<file path="src/rtl/mm_pkg.sv">
// Shared definitions for the Mastermind codebreaker and its scorer:
// code geometry, FSM state encoding, history-entry layout and the
// feedback legality test used when feedback checking is compiled in.
package mm_pkg;

   localparam int POSITIONS = 4;
   localparam int DIGIT_W   = 3;
   localparam int CODE_W    = 12;
   localparam int FB_W      = 3;
   localparam int COLOURS   = 1 << DIGIT_W;

   typedef enum logic [2:0] {
      ST_IDLE,
      ST_OFFER,
      ST_WAIT_FB,
      ST_CHECK,
      ST_SOLVED,
      ST_FAIL
   } state_t;

   typedef struct packed {
      logic [CODE_W-1:0] code;
      logic [FB_W-1:0]   red;
      logic [FB_W-1:0]   white;
   } hist_entry_t;

   // Feedback no real secret can produce: too many pegs, or 3 red + 1 white
   function automatic logic fb_illegal(input logic [FB_W-1:0] red,
                                       input logic [FB_W-1:0] white);
      logic [FB_W:0] total;
      total = {1'b0, red} + {1'b0, white};
      return (total > (FB_W+1)'(4)) ||
             ((red == FB_W'(3)) && (white == FB_W'(1))) ||
             (red > FB_W'(4)) || (white > FB_W'(4));
   endfunction

endpackage

</file>
<file path="src/rtl/mm_score.sv">
// Combinational Mastermind scorer: red = positions with equal colour,
// white = shared colours (multiset intersection) minus red.
module mm_score
   import mm_pkg::*;
(
   input  logic [CODE_W-1:0] a,
   input  logic [CODE_W-1:0] b,
   output logic [FB_W-1:0]   red,
   output logic [FB_W-1:0]   white
);

   logic [POSITIONS-1:0]    pos_eq;
   logic [COLOURS*FB_W-1:0] common_flat;
   logic [FB_W-1:0]         red_sum;
   logic [FB_W-1:0]         common_sum;

   for (genvar gi = 0; gi < POSITIONS; gi++) begin : g_pos
      assign pos_eq[gi] = (a[gi*DIGIT_W +: DIGIT_W] == b[gi*DIGIT_W +: DIGIT_W]);
   end

   for (genvar gi = 0; gi < COLOURS; gi++) begin : g_col
      logic [FB_W-1:0] cnt_a;
      logic [FB_W-1:0] cnt_b;
      // occurrences of colour gi in each code, then their minimum
      always_comb begin
         cnt_a = '0;
         cnt_b = '0;
         for (int p = 0; p < POSITIONS; p++) begin
            if (a[p*DIGIT_W +: DIGIT_W] == DIGIT_W'(gi)) cnt_a = cnt_a + FB_W'(1);
            if (b[p*DIGIT_W +: DIGIT_W] == DIGIT_W'(gi)) cnt_b = cnt_b + FB_W'(1);
         end
      end
      assign common_flat[gi*FB_W +: FB_W] = (cnt_a < cnt_b) ? cnt_a : cnt_b;
   end

   // totals of exact matches and colour matches
   always_comb begin
      red_sum    = '0;
      common_sum = '0;
      for (int p = 0; p < POSITIONS; p++)
         red_sum = red_sum + FB_W'(pos_eq[p]);
      for (int c = 0; c < COLOURS; c++)
         common_sum = common_sum + common_flat[c*FB_W +: FB_W];
   end

   assign red   = red_sum;
   assign white = common_sum - red_sum;

endmodule

</file>
<file path="src/rtl/mm_codebreaker.sv">
// Automatic Mastermind codebreaker. Offers the lowest code above the
// previous guess that is consistent with every recorded feedback entry,
// testing one history entry per cycle.
// Optional build macro MM_SOLVER_FBCHECK_EN: impossible feedback sends
// the game straight to FAIL without being recorded.
module mm_codebreaker
   import mm_pkg::*;
#(
   parameter int MAX_GUESSES = 8
)(
   input  logic              clk,
   input  logic              resetn,
   input  logic              start,
   output logic [CODE_W-1:0] guess,
   output logic              guess_valid,
   input  logic              guess_ready,
   input  logic              fb_valid,
   input  logic [FB_W-1:0]   fb_red,
   input  logic [FB_W-1:0]   fb_white,
   output logic              busy,
   output logic              solved,
   output logic              fail,
   output logic [4:0]        guess_count
);

   localparam int IDX_W = (MAX_GUESSES > 1) ? $clog2(MAX_GUESSES) : 1;
   localparam int CNT_W = 5;
   localparam logic [CNT_W-1:0] MAX_CNT = CNT_W'(MAX_GUESSES);
   localparam logic [CODE_W-1:0] LAST_CODE = '1;

   state_t            state_reg;
   logic [CODE_W-1:0] cand_reg;
   logic [CNT_W-1:0]  hist_cnt_reg;
   logic [IDX_W-1:0]  idx_reg;
   logic              guess_valid_reg;
   logic              busy_reg;
   logic              solved_reg;
   logic              fail_reg;
   logic [CNT_W-1:0]  guess_count_reg;

   hist_entry_t hist_mem [MAX_GUESSES];
   hist_entry_t hist_rd;
   logic [FB_W-1:0] chk_red;
   logic [FB_W-1:0] chk_white;
   logic            chk_match;
   logic            chk_last;
   logic            fb_bad;
   logic            hist_wr;

   assign hist_rd   = hist_mem[idx_reg];
   assign chk_match = (chk_red == hist_rd.red) && (chk_white == hist_rd.white);
   assign chk_last  = ((CNT_W'(idx_reg) + CNT_W'(1)) == hist_cnt_reg);

`ifdef MM_SOLVER_FBCHECK_EN
   assign fb_bad = fb_illegal(fb_red, fb_white);
`else
   assign fb_bad = 1'b0;
`endif

   assign hist_wr = (state_reg == ST_WAIT_FB) && fb_valid && !fb_bad;

   mm_score u_score (
      .a     (cand_reg),
      .b     (hist_rd.code),
      .red   (chk_red),
      .white (chk_white)
   );

   // history storage; contents are don't-care after reset
   always_ff @(posedge clk) begin
      if (hist_wr)
         hist_mem[hist_cnt_reg[IDX_W-1:0]] <= {cand_reg, fb_red, fb_white};
   end

   // game control FSM with registered status outputs
   always_ff @(posedge clk) begin
      if (!resetn) begin
         state_reg       <= ST_IDLE;
         cand_reg        <= '0;
         hist_cnt_reg    <= '0;
         idx_reg         <= '0;
         guess_valid_reg <= 1'b0;
         busy_reg        <= 1'b0;
         solved_reg      <= 1'b0;
         fail_reg        <= 1'b0;
         guess_count_reg <= '0;
      end else begin
         case (state_reg)
            ST_IDLE, ST_SOLVED, ST_FAIL: begin
               if (start) begin
                  state_reg       <= ST_OFFER;
                  cand_reg        <= '0;
                  hist_cnt_reg    <= '0;
                  idx_reg         <= '0;
                  guess_count_reg <= '0;
                  solved_reg      <= 1'b0;
                  fail_reg        <= 1'b0;
                  busy_reg        <= 1'b1;
                  guess_valid_reg <= 1'b1;
               end
            end
            ST_OFFER: begin
               if (guess_ready) begin
                  guess_valid_reg <= 1'b0;
                  guess_count_reg <= guess_count_reg + CNT_W'(1);
                  state_reg       <= ST_WAIT_FB;
               end
            end
            ST_WAIT_FB: begin
               if (fb_valid) begin
                  if (fb_bad) begin
                     state_reg <= ST_FAIL;
                     fail_reg  <= 1'b1;
                     busy_reg  <= 1'b0;
                  end else begin
                     hist_cnt_reg <= hist_cnt_reg + CNT_W'(1);
                     if (fb_red == FB_W'(4)) begin
                        state_reg  <= ST_SOLVED;
                        solved_reg <= 1'b1;
                        busy_reg   <= 1'b0;
                     end else if ((guess_count_reg == MAX_CNT) || (cand_reg == LAST_CODE)) begin
                        state_reg <= ST_FAIL;
                        fail_reg  <= 1'b1;
                        busy_reg  <= 1'b0;
                     end else begin
                        cand_reg  <= cand_reg + CODE_W'(1);
                        idx_reg   <= '0;
                        state_reg <= ST_CHECK;
                     end
                  end
               end
            end
            ST_CHECK: begin
               if (!chk_match) begin
                  if (cand_reg == LAST_CODE) begin
                     state_reg <= ST_FAIL;
                     fail_reg  <= 1'b1;
                     busy_reg  <= 1'b0;
                  end else begin
                     cand_reg <= cand_reg + CODE_W'(1);
                     idx_reg  <= '0;
                  end
               end else if (chk_last) begin
                  state_reg       <= ST_OFFER;
                  guess_valid_reg <= 1'b1;
               end else begin
                  idx_reg <= idx_reg + IDX_W'(1);
               end
            end
            default: begin
               state_reg <= ST_IDLE;
               busy_reg  <= 1'b0;
            end
         endcase
      end
   end

   assign guess       = cand_reg;
   assign guess_valid = guess_valid_reg;
   assign busy        = busy_reg;
   assign solved      = solved_reg;
   assign fail        = fail_reg;
   assign guess_count = guess_count_reg;

endmodule

</file>
<file path="config.mk">
export PLATFORM = ihp-sg13g2
export DESIGN_NAME = mm_codebreaker
export DESIGN_NICKNAME = d
export VERILOG_FILES = /design/src/rtl/mm_pkg.sv /design/src/rtl/mm_score.sv /design/src/rtl/mm_codebreaker.sv
export SDC_FILE = /design/constraint.sdc
export NUM_CORES = 1
export LEC_CHECK = 0
export ABC_AREA = 1
export BUFFER_PORTS_ARGS = -buffer_cell sg13g2_buf_4
export CAP_MARGIN = 30
export CORE_MARGIN = 20
export CORE_UTILIZATION = 64
export CTS_BUF_LIST = sg13g2_buf_8
export DETAILED_ROUTE_END_ITERATION = 8
export PLACE_DENSITY_LB_ADDON = 0.3
export SKIP_LAST_GASP = 1
export SLEW_MARGIN = 0
export SYNTH_ARGS = -nofsm -noshare
export SYNTH_HDL_FRONTEND = slang
export SYNTH_SLANG_ARGS = --single-unit
</file>
<file path="constraint.sdc">
create_clock -name clk -period 3.7 [get_ports clk]
set_input_delay 0.74 -clock clk [delete_from_list [all_inputs] [get_ports clk]]
set_output_delay 0.74 -clock clk [all_outputs]
set_load 0.03 [all_outputs]
</file>
==> metrics.md, run 1 <==
| Metric | Value |
|---|---|
| Status | complete, but fails checks |
| Failing checks | max-fanout violations, negative setup slack |
| Endpoints failing setup | 24 |
| DR DRC count | 0 |
| Die W | 227 microns |
| Metal4 WL | 4200 microns |
| Placement Cell Area | 24000 sq um |
| Most frequent cell on the critical path | nand3_1 |
| Initial antenna violation count | 0 |
| Leakage | 629 nW |
| CTS tree | done |
| Simple-gate share of the synthesized area | 0.334 |
| Die Area | 51500 sq um |
| Syn_area_per_cell | 12.9 sq um |
| Max FO, Critical Path | 8 |
| Clk root buf | buf_8 |
| Post-Route WL | 47900 microns |
| Cells after Synth | 1733 |
| Min-Delay Path Class | flop to flop |
| # rows | 48 |
| Layout Skew | 0.00936 ns |
| Compound-Gate Fraction of Synth Area | 0.128 |
| Antenna Diode Count | 0 |
| Clock transition at the registers of the reported paths | 0.03 ns |
| Vias | 12.6k |
| Max reg flops | 144 |
| Worst Setup Path Type | flop to flop |
| Ys Warns | 1 |
| Metal3 wire length | 19600 microns |
| Largest family of logic cells by synthesized area | simple AND/OR/NAND/NOR gates |
| Wire length on Metal2 | 24100 microns |
| Top cells by area, synth | dfrbpq_1, nand2_1, o21ai_1 |
| Overflow left after global routing | 0 |
| Worst skew pair latency | 0.31 ns |
| Slew margin rel. | 0.794 |
| Post-synthesis register bit count | 179 |
| Post-DRT Antenna Nets | 0 |
| # nets final | 2121 |
| Mux cell area share after synthesis | 0.000811 |
| WL per Instance | 22.6 microns |
| Sequential share of the synthesized area | 0.392 |
| Crit path time final | 3.82 ns |
| IO Count | 32 |
| RSZ-0062 raised after global routing | yes |
| Hold_ws | 0.289 ns |
| Slowest cell on the critical path | nand4_1 |
| Number of unique standard cell types used by synthesis | 33 |
| Slew Limit Fails | 0 |
| Final instance area | 26500 sq um |
| FMAX | 261 MHz |
| XOR/XNOR Fraction of Synth Area | 0.0447 |
| DR iter-0 viols | 885 |
| Measured slew at the worst slew-check pin | 0.515 ns |
| Area grow syn2layout | 18.3% |
| Number of H-tree levels | 5 |
| Worst setup margin | -0.124 ns |
| Clk sinks | 179 |
| CP arrival | 3.99 ns |
| WP data required | 3.86 ns |
| Tcrit/Tclk final | 1.03 |
| Die H | 227 microns |
| GR Util All Layers | 0.114 |
| N_taps | 0 |
| Largest stage delay, worst path | 0.22 ns |
| Setup WS pre-CTS | -0.146 ns |
| Initial Util | 0.661 |
| Total negative slack | -1.57 ns |
| 1st-pass router iterations | 5 |
| Final Hold Viols | 0 |
| Yosys top cell by area | dfrbpq_1 |
| Commonest non-fill, non-tap cell in the layout | nand2_1 |
| Most frequent cells in the layout | nand2_1, o21ai_1, tiehi |
| Global-route wire length before repair | 70800 microns |
| Peak supply drop | 16.1 mV |
| Core area | 33900 sq um |
| Vias in the first global route | 11.4k |
| Layout cell share with drive strength beyond 1 | 0.155 |
| Max cap viols | 0 |
| Top cell type's share of synthesized area | 0.392 |
| PD cells | 420 nW/um^2 |
| Crit start category | flop |
| Pins over their fanout limit | 1 |
| Synthesized area | 22400 sq um |
| Pin count of the biggest net entering global routing | 17 |
| Worst Setup End Kind | flop |
| CTS Hold Bufs | 0 |
| Gpl congestion | 0.500 |
| Number of vias per cell | 5.94 |
| Detailed placement HPWL | 34700 microns |
| Cts bufs inserted | 49 |
| Max Buffers Root-to-Sink | 3 |
| PortBufs | 31 |
-- worst paths after layout --
| kind | from | end | slack (ns) | depth (start not counted) |
|---|---|---|---|---|
| setup / recovery | flop | flop | -0.12 | 37 |
| hold / removal | hist_mem[3][9] | hist_mem[3][9] | 0.29 | 2 |
| setup reg to reg | flop | flop | -0.12 | 37 |
| hold reg to reg | hist_mem[3][9] | hist_mem[3][9] | 0.29 | 2 |
-- power breakdown --
part	switching, mW	total (mW)	internal (mW)
clock	0.585	1.57	0.980
sequential	0.0911	2.98	2.89
combinational	3.98	6.56	2.58
-- what timing repair did --
action | CTS | global route
pin swaps | 3 | 106
cloned | 0 | 0
resized for setup | 6 | 140
setup buffers | 3 | 81
endpoints found under the setup margin | 24 | 24
-- critical path, delay by kind of cell, from the launching register on --
kind                   cells  cell delay (ns)
AO/OA/AOI/OAI              1             0.09
XOR/XNOR                   3             0.48
buffers and inverters     10             0.88
flip-flops                 1             0.20
AND/OR/NAND/NOR           23             2.01
-- stage by stage --
| stage | power [mW] | std cells | util |
|---|---|---|---|
| after global placement | 7.85 | 1976 | 0.707 |
| after floorplan | 7.02 | 1911 | - |
| final | 11.1 | 2121 | 0.782 |
| after detailed placement | 8.11 | 1976 | 0.707 |
| after CTS | 9.88 | 2041 | 0.744 |
| after global routing | 11.7 | 2121 | 0.782 |
-- synth_stat cells, drive strengths merged --
cell and n:
nand2 430, o21ai 205, inv 183, dfrbpq 179
nand3 163, nor2 128, a21oi 102, buf 98
nand2b 81, xnor2 49, nor3 40, xor2 20
nor2b 18, nand4 15, and2 7, nand3b 5
or2 4, a221oi 2, a21o 1, and3 1
mux2 1, tiehi 1
-- area by class of cell --
class / count / area [sq um]
clock buffers: 49 / 1160
clock inverters: 13 / 70.8
fillers: 1460 / 7400
inverters: 183 / 1090
multi-input cells: 1272 / 11700
flip-flops and latches: 179 / 8780
tie cells: 179 / 1300
repair buffers: 246 / 2420
-- kinds of logic after synthesis --
logic type | Yosys count
mux | 1
other cells | 1
xor+xnor | 69
simple gates | 892
buf+inv | 281
flops | 179
compound gates | 310
-- layer usage --
metal,part of all wire,GRT usage,up-vias
Metal1,-,-,6283
Metal2,0.50,0.294,5651
Metal4,0.088,0.00146,14
Metal3,0.41,0.175,659
Metal5,0.0022,0,-
Note: power is estimated with default switching activity, not from simulation.
==> inputs of run 2 (changes only) <==
Settings changed: SETUP_SLACK_MARGIN from default to 0.1, SYNTH_HIERARCHICAL from default to 1.
==> run 2 against run 1 <==
Net effect:
- hold slack got worse by 0.0028 ns
- critical path type unchanged
- worst setup slack got worse by 0.39 ns
- the flow still finishes with violations (max-fanout violations, negative setup slack)
- via count increased by 4.9%
- routed wire length increased by 4.0%
- clock skew decreased by 0.0034 ns
- critical path depth increased by 6
- synthesized area increased by 3.1%
- count of clock-buffer cells in the layout unchanged
- utilization increased by 0.95 points
- sequential share of layout area decreased by 1.6 points
- final cell count increased by 6.0%
- sequential cell count unchanged
==> metrics.md, run 2 <==
| Metric | Value |
|---|---|
| Largest stage delay, worst path | 0.20 ns (was 0.22 ns) |
| Vias in the first global route | 12.3k (was 11.4k) |
| Post-Route WL | 49800 microns (was 47900 microns) |
| Gpl congestion | 0.518 (was 0.500) |
| Main synth FF type | dfrbpq_1 (unchanged) |
| Max reg flops | 144 (unchanged) |
| Most frequent cell after synthesis | nand2_1 (unchanged) |
| GR peak layer | Metal2 (unchanged) |
| CP arrival | 4.38 ns (was 3.99 ns) |
| Core area | 35100 sq um (was 33900 sq um) |
| DR iter-0 viols | 945 (was 885) |
| Endpoints failing setup | 24 (unchanged) |
| Crit path time final | 4.21 ns (was 3.82 ns) |
| Number of H-tree levels | 5 (unchanged) |
| Tcrit/Tclk final | 1.14 (was 1.03) |
| PortBufs | 31 (unchanged) |
| Grt Metal2 use | 0.317 (was 0.294) |
| GR Util All Layers | 0.124 (was 0.114) |
| Commonest non-fill, non-tap cell in the layout | nand2_1 (unchanged) |
| CP delay by family, top | simple AND/OR/NAND/NOR gates (unchanged) |
| WP data required | 3.87 ns (was 3.86 ns) |
| Initial antenna violation count | 0 (unchanged) |
| Hold_ws | 0.286 ns (was 0.289 ns) |
| Worst Setup End Kind | flop (unchanged) |
| FMAX | 237 MHz (was 261 MHz) |
| Post-synthesis register bit count | 179 (unchanged) |
| Worst Setup Path Type | flop to flop (unchanged) |
| Number of unique standard cell types used by synthesis | 35 (was 33) |
| Layout cell share with drive strength beyond 1 | 0.165 (was 0.155) |
| Area grow syn2layout | 20.4% (was 18.3%) |
| Most frequent cell on the critical path | nand2_2 (was nand3_1) |
| Largest family of logic cells by synthesized area | simple AND/OR/NAND/NOR gates (unchanged) |
| Max cap viols | 0 (unchanged) |
| Die W | 230 microns (was 227 microns) |
| Worst setup margin | -0.511 ns (was -0.124 ns) |
| Sequential share of the synthesized area | 0.380 (was 0.392) |
| Metal3 usage in global routing | 0.188 (was 0.175) |
| CTS tree | done (unchanged) |
| Yosys top cell by area | dfrbpq_1 (unchanged) |
| CTS Hold Bufs | 0 (unchanged) |
| Top cells by area, synth | dfrbpq_1, nand2_1, o21ai_1 (unchanged) |
| Compound-Gate Fraction of Synth Area | 0.132 (was 0.128) |
| Detailed placement HPWL | 37800 microns (was 34700 microns) |
| N_taps | 0 (unchanged) |
| Mux cell area share after synthesis | 0.00944 (was 0.000811) |
| # fillers | 1471 (was 1460) |
| # nets final | 2248 (was 2121) |
| RSZ-0062 raised after global routing | yes (unchanged) |
| Failing checks | max-fanout violations, negative setup slack (unchanged) |
| # rows | 49 (was 48) |
| Clk root buf | buf_8 (unchanged) |
| Top cell type's share of synthesized area | 0.380 (was 0.392) |
| Ys Warns | 4 (was 1) |
| Final Hold Viols | 0 (unchanged) |
| Overflow left after global routing | 0 (unchanged) |
| DR DRC count | 0 (unchanged) |
| Fin util | 0.791 (was 0.782) |
| Cts bufs inserted | 49 (unchanged) |
| Measured slew at the worst slew-check pin | 0.566 ns (was 0.515 ns) |
| Max FO, Critical Path | 7 (was 8) |
| Multi-input logic area | 11900 sq um (was 11700 sq um) |
| Number of vias per cell | 5.88 (was 5.94) |
| Clock transition at the registers of the reported paths | 0.03 ns (about the same) |
| XOR/XNOR Fraction of Synth Area | 0.0352 (was 0.0447) |
| Max Buffers Root-to-Sink | 3 (unchanged) |
| Global-route Metal4 utilization | 0.00618 (was 0.00146) |
| Global-route wire length before repair | 78200 microns (was 70800 microns) |
| Syn_area_per_cell | 13.1 sq um (was 12.9 sq um) |
| Slew margin rel. | 0.774 (was 0.794) |
| R2r setup slk | -0.51 ns (was -0.12 ns) |
| Worst skew pair latency | 0.31 ns (about the same) |
| IO Count | 32 (unchanged) |
| Synthesized area | 23100 sq um (was 22400 sq um) |
| 1st-pass router iterations | 5 (unchanged) |
| Slew Limit Fails | 0 (unchanged) |
| Post-DRT Antenna Nets | 0 (unchanged) |
| Initial Util | 0.657 (was 0.661) |
| Min-Delay Path Class | flop to flop (unchanged) |
| Clk sinks | 179 (unchanged) |
| Layout Skew | 0.00594 ns (was 0.00936 ns) |
| Pins over their fanout limit | 1 (unchanged) |
| WP buf/inv | 10 (unchanged) |
| Simple-gate share of the synthesized area | 0.330 (was 0.334) |
| Status | complete, but fails checks (unchanged) |
| Setup WS pre-CTS | -0.570 ns (was -0.146 ns) |
| Cells after Synth | 1759 (was 1733) |
| Die Area | 52800 sq um (was 51500 sq um) |
| Area occupied by registers | 8770 sq um (was 8780 sq um) |
| Most frequent cells in the layout | nand2_1, buf_1, o21ai_1 (was nand2_1, o21ai_1, tiehi) |
| Commonest cells in the netlist | nand2_1, o21ai_1, dfrbpq_1, inv_1, nand3_1 (unchanged) |
| WL per Instance | 22.2 microns (was 22.6 microns) |
| Vias | 13.2k (was 12.6k) |
| Die H | 230 microns (was 227 microns) |
| Antenna Diode Count | 0 (unchanged) |
| Pin count of the biggest net entering global routing | 17 (unchanged) |
| Hold_sp | hist_mem[2][5] (was hist_mem[3][9]) |
| Slowest cell on the critical path | dfrbpq_2 (was nand4_1) |
| Crit start category | flop (unchanged) |
==> run 2: cell count changes after synthesis, sizes merged, moves of 11 or more <==
| cell | previous run | this run |
|---|---|---|
| inv | 183 | 197 |
| mux2 | 1 | 12 |
| nand2 | 430 | 462 |
| nand2b | 81 | 58 |
| nand3 | 163 | 124 |
| nor3 | 40 | 69 |
| o21ai | 205 | 236 |
| xnor2 | 49 | 32 |
==> run 2: final cells by class <==
type | count | area share
multi-input combinational | 1286 | 0.429
sequential | 179 | 0.316
timing repair buffer | 345 | 0.122
tie | 179 | 0.0468
inverter | 197 | 0.0423
clock buffer | 49 | 0.0416
clock inverter | 13 | 0.00255
==> run 2: path summary, 6_finish.rpt <==
path              cells after the start              to
setup / recovery                     43            flop
hold / removal                        2  hist_mem[2][5]
setup reg to reg                     43            flop
hold reg to reg                       2  hist_mem[2][5]
==> run 2: worst min-delay path, delay by kind of cell, from the launching register on <==
family	cells	cell delay, ns
DFF	1	0.17
AOI/OAI and AO/OA	1	0.04
and+or+nand+nor	1	0.04
==> run 2: per-layer routing <==
metal	wire, microns	vias up
Metal5	64	-
Metal4	4220	7
Metal3	20600	704
Metal2	25000	5911
Metal1	-	6597
==> run 2: per-stage QoR <==
step	cell area (sq um)	cells	setup TNS, ns
after CTS	27500	2234	-5.72
after global placement	25900	2156	-3.89
after floorplan	24400	1937	0
final	27800	2248	-11.36
after global routing	27800	2248	-18.11
after detailed placement	25900	2156	-9.36
==> run 2: timing repair <==
action	in CTS	in global routing
setup buffers	16	14
cloned	0	0
endpoints found under the setup margin	24	24
hold endpoints to repair	0	0
gates resized for setup	49	30
pin swaps	36	26
==> run 2: cell families (layout without fill, tap and decap cells) <==
logic type	Yosys count	count (layout)
AO/OA/AOI/OAI	334	334
XOR/XNOR	56	56
buffers and inverters	293	604
flip-flops	179	179
multiplexers	12	12
other	1	179
AND/OR/NAND/NOR	884	884
Power of run 2 is not shown: default switching activity piles up to over one toggle a cycle in this logic, so the estimate is an artifact.
==> inputs of run 3 (changes only) <==
Settings changed: ABC_AREA 1 to default.
==> run 3 against run 2 <==
Net effect:
- the run still ends with max-fanout violations, negative setup slack unresolved
- non-clock buffer count is 95 lower
- register-to-register slack better by 0.42 ns
- routed wire length is 11% lower
- largest cell class unchanged
- final cell count is 28% lower
==> metrics.md, run 3 <==
| Metric | Value |
|---|---|
| Status | complete, but fails checks (unchanged) |
| Failing checks | max-fanout violations, negative setup slack (unchanged) |
| Worst Setup End Kind | flop (unchanged) |
| Final Hold Viols | 0 (unchanged) |
| Top cell type's share of synthesized area | 0.396 (was 0.380) |
| Die W | 226 microns (was 230 microns) |
| PD cells | 216 nW/um^2 |
| Ys Warns | 4 (unchanged) |
| PortBufs | 31 (unchanged) |
| Leakage | 683 nW |
| Mux cell area share after synthesis | 0.183 (was 0.00944) |
| Placed instance count | 1497 (was 2156) |
| Tcrit/Tclk final | 1.03 (was 1.14) |
| Clk root buf | buf_8 (unchanged) |
| # fillers | 1359 (was 1471) |
| Vias | 10.4k (was 13.2k) |
| Initial antenna violation count | 0 (unchanged) |
| Yosys top cell by area | dfrbpq_1 (unchanged) |
| CP delay by family, top | buffers and inverters (was simple AND/OR/NAND/NOR gates) |
| Area grow syn2layout | 15.9% (was 20.4%) |
| GR Util All Layers | 0.111 (was 0.124) |
| Die Area | 51100 sq um (was 52800 sq um) |
| Worst skew pair latency | 0.31 ns (about the same) |
| Largest stage delay, worst path | 0.23 ns (was 0.20 ns) |
| Detailed placement HPWL | 32000 microns (was 37800 microns) |
| XOR/XNOR Fraction of Synth Area | 0.0642 (was 0.0352) |
| Measured slew at the worst slew-check pin | 0.515 ns (was 0.566 ns) |
| Antenna Diode Count | 0 (unchanged) |
| WP buf/inv | 8 (was 10) |
| Min-Delay Path Class | flop to flop (unchanged) |
| N_taps | 0 (unchanged) |
| Peak supply drop | 4.99 mV |
| Post-synthesis register bit count | 179 (unchanged) |
| Syn_area_per_cell | 17.7 sq um (was 13.1 sq um) |
| Layout cell share with drive strength beyond 1 | 0.124 (was 0.165) |
| CP arrival | 3.98 ns (was 4.38 ns) |
| Vias in the first global route | 10.1k (was 12.3k) |
| Clk sinks | 179 (unchanged) |
| Commonest non-fill, non-tap cell in the layout | tiehi (was nand2_1) |
| Post-DRT Antenna Nets | 0 (unchanged) |
| Slew margin rel. | 0.795 (was 0.774) |
| Most frequent cells in the layout | tiehi, dfrbpq_1, buf_1 (was nand2_1, buf_1, o21ai_1) |
| Worst setup margin | -0.0953 ns (was -0.511 ns) |
| Worst Setup Path Type | flop to flop (unchanged) |
| Endpoints failing setup | 16 (was 24) |
| Initial Util | 0.658 (was 0.657) |
| Layout Cells excl Fill | 1616 (was 2248) |
| Gpl congestion | 0.501 (was 0.518) |
| WL per Instance | 27.3 microns (was 22.2 microns) |
| Clock transition at the registers of the reported paths | 0.03 ns (about the same) |
| Fin util | 0.762 (was 0.791) |
| Overflow left after global routing | 0 (unchanged) |
| Post-Route WL | 44200 microns (was 49800 microns) |
| Multi-input logic area | 11700 sq um (was 11900 sq um) |
| Slew Limit Fails | 0 (unchanged) |
| 1st-pass router iterations | 4 (was 5) |
| Die H | 226 microns (was 230 microns) |
| Number of H-tree levels | 5 (unchanged) |
| DR iter-0 viols | 686 (was 945) |
| WP data required | 3.88 ns (was 3.87 ns) |
| Number of unique standard cell types used by synthesis | 43 (was 35) |
| Top cells by area, synth | dfrbpq_1, mux2_1, mux4_1 (was dfrbpq_1, nand2_1, o21ai_1) |
| Cells after Synth | 1254 (was 1759) |
| Crit start category | flop (unchanged) |
| Number of vias per cell | 6.42 (was 5.88) |
| # rows | 48 (was 49) |
| Max FO, Critical Path | 8 (was 7) |
| Pin count of the biggest net entering global routing | 17 (unchanged) |
| Simple-gate share of the synthesized area | 0.184 (was 0.330) |
| Max Buffers Root-to-Sink | 3 (unchanged) |
| Slowest cell on the critical path | mux4_1 (was dfrbpq_2) |
| Max cap viols | 0 (unchanged) |
| Most frequent cell after synthesis | dfrbpq_1 (was nand2_1) |
| Max reg flops | 144 (unchanged) |
| Compound-Gate Fraction of Synth Area | 0.0901 (was 0.132) |
| Sequential share of the synthesized area | 0.396 (was 0.380) |
| RSZ-0062 raised after global routing | yes (unchanged) |
| CTS tree | done (unchanged) |
| Main synth FF type | dfrbpq_1 (unchanged) |
| Pins over their fanout limit | 1 (unchanged) |
| # nets final | 1616 (was 2248) |
| DR DRC count | 0 (unchanged) |
| Synthesized area | 22200 sq um (was 23100 sq um) |
| Largest family of logic cells by synthesized area | simple AND/OR/NAND/NOR gates (unchanged) |
| FMAX | 263 MHz (was 237 MHz) |
| Area occupied by registers | 8770 sq um (unchanged) |
| Crit path time final | 3.80 ns (was 4.21 ns) |
| Layout Skew | 0.00763 ns (was 0.00594 ns) |
| Cts bufs inserted | 49 (unchanged) |
| Global-route wire length before repair | 67300 microns (was 78200 microns) |
| IO Count | 32 (unchanged) |
| Commonest cells in the netlist | dfrbpq_1, mux2_1, nand2_1, o21ai_1, xnor2_1 (was nand2_1, o21ai_1, dfrbpq_1, inv_1, nand3_1) |
| Core area | 33700 sq um (was 35100 sq um) |
## run 3: cells by family after synthesis
family / Yosys count
compound gates: 197
xor+xnor: 98
buf+inv: 160
flops: 179
mux: 190
other cells: 1
simple gates: 429
## run 3: layer usage
layer   routed length [microns]  vias to the layer above  GRT usage
Metal1                        -                     5124          -
Metal2                    23700                     4782      0.293
Metal3                    17700                      469      0.164
Metal4                     2750                        6    0.00223
Metal5                       65                        -          0
## run 3: report_power, final
group	switching, mW	internal (mW)
Clock	0.593	0.981
Sequential	0.0513	2.76
Combinational	0.632	0.539
Total	1.28	4.28
## run 3: worst paths after layout
check	start	to	slack, ns	depth (start not counted)
hold / removal	hist_mem[0][14]	hist_mem[0][14]	0.28	2
hold reg to reg	hist_mem[0][14]	hist_mem[0][14]	0.28	2
setup reg to reg	flop	guess[3]	-0.1	28
setup / recovery	flop	guess[3]	-0.1	28
## run 3: metrics by stage
stage                TNS, ns  instance area, sq um  hold WS, ns  setup slack [ns]  power, mW
floorplan                  0                 23500        0.262             0.114       3.69
global placement      -0.656                 23700        0.271           -0.0676       3.85
detailed placement     -2.11                 23700        0.278            -0.196       3.88
CTS                 -0.00267                 25400        0.287          -0.00267       5.50
global route           -6.27                 25700        0.300            -0.338       5.76
finish                -0.976                 25700        0.285           -0.0953       5.56
## run 3: worst register-to-register path, delay by kind of cell (launching register included)
kind            cells  stage delay [ns]
buf+inv             8             0.94
simple gates        7             0.86
xor+xnor            7             0.81
compound gates      4             0.46
mux                 2             0.41
flops               1             0.21
## run 3: timing repair
action / in CTS / in global routing
pin swaps: 40 / 27
gates resized for setup: 38 / 19
hold buffers: 0 / 0
setup buffers: 32 / 25
endpoints found under the setup margin: 23 / 23
## run 3: layout make-up
class | count | share of cell area
multi-input combinational | 914 | 0.455
sequential | 179 | 0.341
timing repair buffer | 250 | 0.0982
tie | 179 | 0.0506
clock buffer | 49 | 0.0450
inverter | 32 | 0.00685
clock inverter | 13 | 0.00275
